`src/rtl/set_ops_pkg.sv`:
```
// Shared opcode constants, FSM state type and op decode
// helpers for the set-compare unit.
package set_ops_pkg;

  localparam logic [3:0] OP_SEQ  = 4'd0;
  localparam logic [3:0] OP_SNE  = 4'd1;
  localparam logic [3:0] OP_SLT  = 4'd2;
  localparam logic [3:0] OP_SGT  = 4'd3;
  localparam logic [3:0] OP_SLE  = 4'd4;
  localparam logic [3:0] OP_SGE  = 4'd5;
  localparam logic [3:0] OP_SLTU = 4'd6;
  localparam logic [3:0] OP_SGTU = 4'd7;
  localparam logic [3:0] OP_SLEU = 4'd8;
  localparam logic [3:0] OP_SGEU = 4'd9;

  typedef enum logic [1:0] {
    IDLE,
    BUSY,
    DONE
  } state_t;

  typedef enum logic [1:0] {
    OPC_UNS,
    OPC_SGN,
    OPC_ILL
  } op_class_t;

  function automatic op_class_t op_class(
    input logic [3:0] op
  );
    op_class_t c;
    c = OPC_ILL;
    unique case (1'b1)
      (op >= OP_SLT && op <= OP_SGE): c = OPC_SGN;
      (op < OP_SLT):                  c = OPC_UNS;
      (op >= OP_SLTU && op <= OP_SGEU): c = OPC_UNS;
      (op > OP_SGEU):                 c = OPC_ILL;
    endcase
    return c;
  endfunction

  function automatic logic set_flag(
    input logic [3:0] op,
    input logic       lt,
    input logic       gt,
    input logic       eq
  );
    logic f;
    f = 1'b0;
    unique case (op)
      OP_SEQ:           f = eq;
      OP_SNE:           f = !eq;
      OP_SLT, OP_SLTU:  f = lt;
      OP_SGT, OP_SGTU:  f = gt;
      OP_SLE, OP_SLEU:  f = !gt;
      OP_SGE, OP_SGEU:  f = !lt;
      default:          f = 1'b0;
    endcase
    return f;
  endfunction

endpackage

```
`src/rtl/set_slice_cmp.sv`:
```
// Combinational compare of one operand slice; flipping the
// msb turns an unsigned compare into a signed one.
module set_slice_cmp #(
  parameter int CHUNK = 8
) (
  input  logic [CHUNK-1:0] sa,
  input  logic [CHUNK-1:0] sb,
  input  logic             invert_msb,
  output logic             s_lt,
  output logic             s_eq
);

  logic [CHUNK-1:0] msk;
  logic [CHUNK-1:0] ua;
  logic [CHUNK-1:0] ub;

  always_comb begin
    msk = '0;
    msk[CHUNK-1] = invert_msb;
  end

  assign ua   = sa ^ msk;
  assign ub   = sb ^ msk;
  assign s_lt = ua < ub;
  assign s_eq = ua == ub;

endmodule

```
`src/rtl/set_compare_unit.sv`:
```
// Multi-cycle set-compare: one CHUNK slice per cycle,
// MSB slice first, stopping at the first difference.
module set_compare_unit
  import set_ops_pkg::*;
#(
  parameter int WIDTH = 32,
  parameter int CHUNK = 8
) (
  input  logic             clk,
  input  logic             reset,
  input  logic             in_valid,
  output logic             in_ready,
  input  logic [3:0]       op,
  input  logic [WIDTH-1:0] a,
  input  logic [WIDTH-1:0] b,
  output logic             out_valid,
  input  logic             out_ready,
  output logic [WIDTH-1:0] result,
  output logic             illegal_op
);

  localparam int N  = WIDTH / CHUNK;
  localparam int IW = (N > 1) ? $clog2(N) : 1;
  localparam logic [IW-1:0] TOP = IW'(N - 1);

  if (CHUNK < 1 || (WIDTH % CHUNK) != 0 || N < 1) begin : g_bad
    $error("set_compare_unit: WIDTH must be a multiple of CHUNK");
  end

  state_t           state_q;
  state_t           state_d;
  logic [WIDTH-1:0] a_q;
  logic [WIDTH-1:0] b_q;
  logic [3:0]       op_q;
  logic [IW-1:0]    idx_q;

  logic [CHUNK-1:0] a_sl [N];
  logic [CHUNK-1:0] b_sl [N];

  for (genvar g = 0; g < N; g++) begin : g_sl
    assign a_sl[g] = a_q[g*CHUNK +: CHUNK];
    assign b_sl[g] = b_q[g*CHUNK +: CHUNK];
  end

  op_class_t cls;
  logic      ill;
  logic      inv;
  logic      s_lt;
  logic      s_eq;
  logic      accept;
  logic      finish;
  logic      flag;

  assign cls = op_class(op_q);
  assign ill = (cls == OPC_ILL);
  assign inv = (cls == OPC_SGN) && (idx_q == TOP);

  set_slice_cmp #(
    .CHUNK(CHUNK)
  ) u_cmp (
    .sa        (a_sl[idx_q]),
    .sb        (b_sl[idx_q]),
    .invert_msb(inv),
    .s_lt      (s_lt),
    .s_eq      (s_eq)
  );

  assign accept = (state_q == IDLE) && in_valid;
  assign finish = (state_q == BUSY) &&
                  (ill || !s_eq || idx_q == '0);
  // illegal ops finish on their first busy cycle with flag 0
  assign flag   = !ill &&
                  set_flag(op_q, s_lt, !s_lt && !s_eq, s_eq);

  assign in_ready  = (state_q == IDLE) && !reset;
  assign out_valid = (state_q == DONE);

  always_comb begin
    state_d = state_q;
    unique case (state_q)
      IDLE:    if (in_valid)  state_d = BUSY;
      BUSY:    if (finish)    state_d = DONE;
      DONE:    if (out_ready) state_d = IDLE;
      default: state_d = IDLE;
    endcase
  end

  always_ff @(posedge clk) begin
    if (reset) state_q <= IDLE;
    else       state_q <= state_d;
  end

  always_ff @(posedge clk) begin
    if (reset) begin
      a_q        <= '0;
      b_q        <= '0;
      op_q       <= '0;
      idx_q      <= TOP;
      result     <= '0;
      illegal_op <= 1'b0;
    end else begin
      if (accept) begin
        a_q   <= a;
        b_q   <= b;
        op_q  <= op;
        idx_q <= TOP;
      end
      if (state_q == BUSY) begin
        if (finish) begin
          result     <= WIDTH'(flag);
          illegal_op <= ill;
        end else begin
          idx_q <= idx_q - IW'(1);
        end
      end
    end
  end

endmodule

```
`config.mk`:
```
export PLATFORM = ihp-sg13g2
export DESIGN_NAME = set_compare_unit
export DESIGN_NICKNAME = d
export VERILOG_FILES = /design/src/rtl/set_ops_pkg.sv /design/src/rtl/set_slice_cmp.sv /design/src/rtl/set_compare_unit.sv
export SDC_FILE = /design/constraint.sdc
export NUM_CORES = 1
export LEC_CHECK = 0
export BUFFER_PORTS_ARGS = -buffer_cell sg13g2_buf_2
export CAP_MARGIN = 0
export CORE_UTILIZATION = 30
export DETAILED_ROUTE_END_ITERATION = 8
export PLACE_DENSITY_LB_ADDON = 0.1
export SLEW_MARGIN = 10
export SYNTH_ARGS = -nofsm -noshare
export SYNTH_HDL_FRONTEND = slang
export SYNTH_SLANG_ARGS = --single-unit
```
`constraint.sdc`:
```
create_clock -name clk -period 2 [get_ports clk]
set_input_delay 0.4 -clock clk [delete_from_list [all_inputs] [get_ports clk]]
set_output_delay 0.4 -clock clk [all_outputs]
set_load 0.01 [all_outputs]
```
==> Yosys cells after proc, flatten, opt, wreduce, memory -nomap -nowiden <==
Cells that the tools add are included.
{ "word_totals": {"ff_bits": 74, "latch_bits": 0, "ramBits": 0, "mem_bits_ro": 0, "inputBits": 72, "output_inout_bits": 35, "word_cells": 77, "memories": 0} }
{ "op_classes": {"add_sub_neg": 1, "multipliers": 0, "div": 0, "magnitude_cmp": 8, "n_eq_ne": 18, "n_shift": 0, "mux": 15, "n_bitwise": 3, "reduce_logical": 25} }
{ "op_table": {"columns": ["operator", "n"], "rows": [
  ["$bmux 8 s2", 2],
  ["$mux 8", 4],
  ["$eq 4x3->1 const B", 4],
  ["$xor 8x8->8", 2],
  ["$mux 2", 6],
  ["$pmux 2 s3", 2],
  ["$reduce_or 2->1", 5],
  ["$eq 4x2->1 const B", 2],
  ["$eq 4x4->1 const B", 2],
  ["$eq 8x8->1", 1],
  ["$logic_and 1x1->1", 8],
  ["$lt 8x8->1", 1],
  ["$eq 2x2->1 const B", 3],
  ["$pmux 1 s6", 1],
  ["$logic_not 1->1", 5],
  ["$eq 2x1->1 const B", 2],
  ["$eq 4x1->1 const B", 1],
  ["$ge 4x2->1 const B", 1],
  ["$ge 4x3->1 const B", 1],
  ["$gt 4x4->1 const B", 1],
  ["$le 4x3->1 const B", 1],
  ["$le 4x4->1 const B", 1],
  ["$logic_not 2->1", 2],
  ["$logic_not 4->1", 1],
  ["9 further kinds", 11]
]} }

==> Depth between registers and ports, before layout <==
Gate-level depths: netlist (run 1).
{ "logic_depth": {"word_depth": 14, "mapped_depth": 10, "depth_no_buf": 8} }

==> Hierarchy <==
Synthesis (run 1) repeated with hierarchy kept, for this count alone.
{ "hier_totals": {"hier_cells": 434, "hier_area_um2": 7126.9} }
{ "by_module_without_submodules": {"columns": ["module", "instances", "cells_per_inst", "area_each_um2", "seq_area_each_um2"], "rows": [
  ["set_compare_unit", 1, 397, 6798.5, 3625.2],
  ["set_slice_cmp", 1, 37, 328.4, 0.0]
]} }

==> Least setup slack after synthesis (run 1) <==
Ideal clock, no wire load.
{ "synth_path": {"path_type": "register to register", "startpoint": "reg idx_q[0]", "endpoint": "reg result[0]", "setup_time_ns": 0.133, "t_arrival_ns": 1.389, "t_required_ns": 1.867, "slack_ns": 0.478, "path_stages_with_launch": 10, "n_path_buf": 1, "synth_period_minus_slack_ns": 1.522, "cell_sequence": "dfrbpq_1 > buf_16 > mux4_1 > o21ai_1 > nand2b_1 > a221oi_1 > nor2b_2 > mux2_1 > a221oi_1 > a221oi_1"} }
{ "synth_between": {"elab_chain_cells": 11, "word_cells_on_any_way": 24, "classes_between": "order compare (1); eq/ne (2); mux (7); bitwise (3); reduce/logical (11)"} }
{ "synth_lines": {"columns": ["item", "line", "text"], "rows": [
  ["start, declared", "set_compare_unit.sv:35", "logic [IW-1:0] idx_q;"],
  ["start signal, assigned", "set_compare_unit.sv:113", "idx_q <= idx_q - IW'(1);"],
  ["$not 2->3 (not written as such)", "set_compare_unit.sv:61, set_compare_unit.sv:62", null],
  ["$bmux 8 s2, on equally long branches", "set_compare_unit.sv:61, set_compare_unit.sv:62", null],
  ["$mux 8, on equally long branches (2 in a row)", "set_compare_unit.sv:61, set_compare_unit.sv:62", null],
  ["$xor 8x8->8, on equally long branches", "set_slice_cmp.sv:22, set_slice_cmp.sv:23", null],
  ["$lt 8x8->1 or $eq 8x8->1 (tied branches)", "set_slice_cmp.sv:24, set_slice_cmp.sv:25", null],
  ["$logic_not 1->1, on equally long branches", null, null],
  ["$logic_and 1x1->1 or $logic_or 1x1->1 (tied branches)", "set_compare_unit.sv:73, set_compare_unit.sv:70", null],
  ["$logic_not 1->1 or $logic_or 1x1->1 (tied branches)", "set_ops_pkg.sv:55, set_compare_unit.sv:70", null],
  ["$pmux 1 s6 or $logic_and 1x1->1 (tied branches)", "set_ops_pkg.sv:50, set_compare_unit.sv:69", null],
  ["$logic_and 1x1->1 or $reduce_and 2->1 (tied branches)", null, null],
  ["end signal, assigned", "set_compare_unit.sv:110", "result <= WIDTH'(flag);"],
  ["end, declared", "set_compare_unit.sv:18", "output logic [WIDTH-1:0] result,"]
]} }
Parallel ways exist; a longest one is shown, timed or not. The select of a mux whose other input is x is not followed.
A chain may end at the register's enable or synchronous reset.

==> Worst setup path after layout (run 1) <==
Ends and elaborated chain as after synthesis.

==> run summary, run 1 <==
worst reg2reg setup slack: 250 ps
GR Overflow Total: 0
min-delay worst type: in2reg
Highest Clock Rate: 571 MHz
CP most frequent cell: a221oi_1
Rel. slew slack: 90.8%
Hold Buf Count CTS: 0
status: finished with violations
setup_tns: 0 ps
Critical Path RT: 2160 ps
# H-tree levels: 4
core footprint: 23,500 um2
final clock skew: 15.8 ps
busiest grt layer: Metal2
Synth warnings: 1
max-fanout violation count: 1
CP Capture Type: flip-flop
Metal2 Usage GRT: 14.1%
drt drc: 0
CTS tree: done
final net count: 704
Seq/Total Area, Yosys: 49.6%
Worst R2R Path Depth: 10
post-CTS setup buffer count: 0
Total Wirelength: 15,800 um
syn_area_per_cell: 16.3 um2
vias in the first global route: 3,601
Max IR drop VDD: 5.64 mV
port bufs: 75
gpl congestion: 0.521
final setup vio count: 0
crit path time final: 1750 ps
via count: 3,254
Max-cap violations: 0
clk sinks: 74
routed len/inst: 24.8 um
drt via density: 5.12
final period utilization: 87.5%
share of layout cells above drive strength 1: 16.5%
Distinct cells, synth: 32
Worst-Skew Late Latency: 300 ps
diode count: 0
failing checks: fanout limit
WHS Endpoint: a_q[29]$_SDFFE_PP0P_
Critical Path AT: 1910 ps
first-pass GRT wire length: 24,300 um
Slew @ Worst Pin: 231 ps
initial drt markers: 77
LEAKAGE: 925 nW
Reg-to-Reg Start: idx_q[0]$_SDFF_PP1_
crit-path max FO: 7
max incr delay on CP: 240 ps
Initial Util: 31.1%
CTS root buffer: buf_8
antenna violations before repair: 0
# rows: 40
clock-pin slew on the worst setup and hold paths: 30 ps
Seq cells post-synth: 74
worst-path cell chain: buf_2 -> buf_1 -> nand3b_1 -> o21ai_1 -> nand2b_1 -> a221oi_1 -> nor2b_2 -> mux2_1 -> a221oi_1 -> a221oi_1
Max Slew Vio Count: 0
placed wire-length estimate: 13,200 um
worst hold slack: 266 ps
Die Y: 191 um
Crit Path Class: reg2reg
GR Layer Usage Metal4: 0%
Synth Flop Type: dfrbpq_1
Cell Pwr Density: 460 nW/um2
Critical-path top delay cell: dfrbpq_2
DRT antenna net count: 0
reg2reg end: result[0]$_SDFFE_PP0P_
drt pass-1 iters: 4
RSZ-0062 raised after global routing: false
I/O pin total: 107
clock buffer depth: 2
GRT Overall Usage: 6.01%
synthesis-to-layout area growth: 28.0%
Final Hold Viols: 0
hold path cells: 3
synthesized area: 7310 um2
critical path launch point type: flip-flop
Die Width: 191 um
Metal3 usage: 10.3%
Tapcells: 0
total CTS buffers: 17
largest net degree at the start of global routing: 17
Synth Instances: 448
die area: 36,500 um2
hold_sp: a[29]
==> synth_stat cells (3+ instances only) <==
| cell | n | area share [%] |
|---|---|---|
| nand2_1 | 142 | 14 |
| dfrbpq_1 | 74 | 50 |
| a21oi_1 | 73 | 9.1 |
| buf_1 | 56 | 5.6 |
| mux4_1 | 16 | 8.3 |
| nand2b_1 | 15 | 1.9 |
| nor2_1 | 9 | 0.89 |
| inv_1 | 8 | 0.60 |
| xnor2_1 | 7 | 1.4 |
| a221oi_1 | 6 | 1.2 |
| nor2b_1 | 5 | 0.62 |
| o21ai_1 | 4 | 0.50 |
| nand4_1 | 3 | 0.45 |
| nor3_1 | 3 | 0.37 |
==> report_power, final <==
part,switching (mW),internal (mW)
clock,0.502,1.21
combinational,0.238,0.186
sequential,0.0446,2.13
==> through the flow <==
| stage | util, % | total power [mW] | cells | instance area, um2 | worst slack [ps] |
|---|---|---|---|---|---|
| after floorplan | - | 2.47 | 551 | 8060 | 478 |
| after global placement | 36.5 | 2.62 | 613 | 8580 | 222 |
| after detailed placement | 36.5 | 2.62 | 613 | 8580 | 163 |
| after CTS | 39.8 | 4.35 | 636 | 9360 | 151 |
| after global routing | 39.8 | 4.48 | 636 | 9360 | 35.4 |
| final | 39.8 | 4.31 | 636 | 9360 | 249 |
==> worst max-delay path, delay by kind of cell, from the launching register on <==
kind	cells	cell delay, ps
simple gates	3	370
compound gates	4	550
buf+inv	2	280
flops	1	240
mux	1	180
==> layout by cell type (no fill, tap or decap), types with 5 or more instances in the layout <==
cell      netlist  final
nand2_1       142    142
buf_2           1     79
tiehi           1     74
a21oi_1        73     73
dfrbpq_1       74     72
buf_1          56     42
tielo           1     31
mux4_1         16     16
buf_16          2     16
nand2b_1       15     15
inv_1           8     14
nor2_1          9      9
xnor2_1         7      7
a221oi_1        6      6
nor2b_1         5      5
==> layer usage <==
metal   wire length, um  share of wire (%)
Metal5                0                  0
Metal4              265                1.7
Metal3             7410                 47
Metal2             8120                 51
==> layout make-up <==
| class | instances | area (um2) |
|---|---|---|
| Timing Repair Buffer | 123 | 1070 |
| Clock buffer | 17 | 749 |
| Fill cell | 1514 | 14200 |
| Sequential cell | 74 | 3630 |
| Inverter | 8 | 43.5 |
| Multi-Input combinational cell | 303 | 3080 |
| Tie cell | 105 | 762 |
| Clock inverter | 6 | 32.7 |
==> worst max-delay path by stage <==
stage	startpoint	to	slack, ps	cells past startpoint
final	idx_q[0]$_SDFF_PP1_	result[0]$_SDFFE_PP0P_	250	10
after global routing	idx_q[0]$_SDFF_PP1_	result[0]$_SDFFE_PP0P_	40	10
after CTS	idx_q[1]$_SDFF_PP1_	idx_q[1]$_SDFF_PP1_	150	10
after detailed placement	idx_q[1]$_SDFF_PP1_	idx_q[1]$_SDFF_PP1_	160	10
after global placement	idx_q[1]$_SDFF_PP1_	idx_q[1]$_SDFF_PP1_	220	10
after floorplan	idx_q[0]$_SDFF_PP1_	result[0]$_SDFFE_PP0P_	480	9
==> state kept, by name, summed over array words and instances, names as in the netlist <==
name,count
b_q,32
op_q,4
state_q,2
a_q,32
result,1
illegal_op,1
idx_q,2
==> kinds of logic after synthesis <==
logic type / after synthesis / synth area share, %
XOR/XNOR: 7 / 1.39
buffers and inverters: 69 / 8.16
AO/OA/AOI/OAI: 87 / 11.4
other: 2 / 0.198
AND/OR/NAND/NOR: 192 / 20.7
flip-flops: 74 / 49.6
multiplexers: 17 / 8.58
==> what timing repair did <==
action	in CTS	in global routing
gates resized for setup	0	2
endpoints found under the hold margin	0	0
endpoints found under the setup margin	0	2
Power figures use the tool's default switching activity.
==> run 2, diff against run 1 <==
--- a/config.mk
+++ b/config.mk
@@ -10,6 +10,7 @@
 export CORE_UTILIZATION = 30
 export DETAILED_ROUTE_END_ITERATION = 8
 export PLACE_DENSITY_LB_ADDON = 0.1
+export RECOVER_POWER = 100
 export SLEW_MARGIN = 10
 export SYNTH_ARGS = -nofsm -noshare
 export SYNTH_HDL_FRONTEND = slang
==> run 2 against run 1 <==
Net effect:
- sequential share of layout area up 0.053 points
- clock skew about the same
- non-clock buffer count is the same
- sequential power is essentially flat
- clock-buffer cell count did not move
- largest power group unchanged
- the run still ends with fanout limit unresolved
- clock power barely moved
- global-route usage is the same
==> run summary, run 2 (synthesis gave the netlist of run 1 again) <==
reg2reg end: result[0]$_SDFFE_PP0P_
status: finished with violations
Tapcells: 0
Die Y: 191 um
failing checks: fanout limit
total power: 4.31 mW
Max IR drop VDD: 5.64 mV
Rel. slew slack: 91.2%
I/O pin total: 107
Total Wirelength: 15,800 um
cells resized by post-CTS repair: 0
Highest Clock Rate: 565 MHz
antenna violations before repair: 0
# rows: 40
Final Hold Viols: 0
clk sinks: 74
routed len/inst: 24.8 um
max-fanout violation count: 1
Worst R2R Path Depth: 10
Reg-to-Reg Start: idx_q[0]$_SDFF_PP1_
Die Width: 191 um
GR Overflow Total: 0
die area: 36,500 um2
CTS root buffer: buf_8
biggest regs: a_q x32, b_q x32, op_q x4
final net count: 704
Critical Path RT: 2160 ps
Worst-Skew Late Latency: 300 ps
vias in the first global route: 3,601
DRT antenna net count: 0
drt pass-1 iters: 4
final period utilization: 88.5%
Crit Path Class: reg2reg
drt via density: 5.12
GRT Overall Usage: 6.01%
diode count: 0
Initial Util: 31.1%
largest net degree at the start of global routing: 17
clock-pin slew on the worst setup and hold paths: 30 ps
clock buffer depth: 2
crit-path max FO: 7
share of layout cells above drive strength 1: 15.6%
min-delay worst type: in2reg
# H-tree levels: 4
max incr delay on CP: 240 ps
Critical-path top delay cell: dfrbpq_2
initial drt markers: 74
worst-path cell chain: buf_2 -> buf_1 -> nand3b_1 -> o21ai_1 -> nand2b_1 -> a221oi_1 -> nor2b_2 -> mux2_1 -> a221oi_1 -> a221oi_1
CP Capture Type: flip-flop
RSZ-0062 raised after global routing: false
Crit. Startpoint: idx_q[0]$_SDFF_PP1_
Critical Path AT: 1930 ps
port bufs: 75
Hold Buf Count CTS: 0
CTS tree: done
core footprint: 23,500 um2
crit path time final: 1770 ps
synthesis-to-layout area growth: 27.8%
Max Slew Vio Count: 0
first-pass GRT wire length: 24,300 um
post-CTS setup buffer count: 0
post-layout util: 39.8%
CP most frequent cell: a221oi_1
placed wire-length estimate: 13,200 um
worst reg2reg setup slack: 230 ps
gpl congestion: 0.521
LEAKAGE: 925 nW
final setup vio count: 0
commonest non-fill, non-tap cell in the layout: nand2_1
drt drc: 0
Slew @ Worst Pin: 219 ps
Cell Pwr Density: 460 nW/um2
critical path launch point type: flip-flop
final clock skew: 15.7 ps
Max-cap violations: 0
via count: 3,256
setup_tns: 0 ps
total CTS buffers: 17
end point of the critical path: result[0]$_SDFFE_PP0P_
most frequent cells in the layout: nand2_1, tiehi, buf_2
run 2: cell types whose count changed in the layout (fill, tap and decap cells not counted):
cell and change:
buf_1 +5, nor2_1 +1, nor2_2 -1, buf_2 -5
run 2: layer usage:
metal | wire (um) | vias up | track usage [%]
Metal5 | 0 | - | 0
Metal4 | 258 | 0 | 0
Metal3 | 7400 | 29 | 10.3
Metal2 | 8130 | 1413 | 14.1
Metal1 | - | 1814 | -
run 2: how the worst min path moves through the flow:
stage	startpoint	endpoint	cells past startpoint
after floorplan	a_q[10]$_SDFFE_PP0P_	a_q[10]$_SDFFE_PP0P_	2
after global placement	a_q[26]$_SDFFE_PP0P_	a_q[26]$_SDFFE_PP0P_	2
after detailed placement	a_q[8]$_SDFFE_PP0P_	a_q[8]$_SDFFE_PP0P_	2
after CTS	b[16]	b_q[16]$_SDFFE_PP0P_	3
after global routing	a[13]	a_q[13]$_SDFFE_PP0P_	3
final	a[29]	a_q[29]$_SDFFE_PP0P_	3
run 2: critical path: cells and delay by family (launching register included):
kind / cells / cell delay [ps]
buffers and inverters: 2 / 280
and+or+nand+nor: 3 / 370
DFF: 1 / 240
AOI/OAI and AO/OA: 4 / 560
muxes: 1 / 180
run 2: cell type report:
class,instances,area (um2)
clock buffer,17,749
clock inverter,6,32.7
fill,1517,14200
inverter,8,43.5
multi-input combinational,303,3070
sequential,74,3630
tie,105,762
timing repair buffer,123,1060
run 2: through the flow:
step / instances / instance area [um2] / worst slack [ps] / hold slack [ps]
detailed placement: 613 / 8580 / 163 / 293
CTS: 636 / 9360 / 151 / 255
global route: 636 / 9350 / 31.5 / 222
finish: 636 / 9350 / 230 / 267
global placement: 613 / 8580 / 222 / 292
floorplan: 551 / 8060 / 478 / 277
run 2: report_power, final:
group	switching, mW	internal [mW]	total (mW)
sequential	0.0449	2.13	2.18
clock	0.502	1.21	1.71
combinational	0.237	0.184	0.421
total	0.784	3.52	4.31
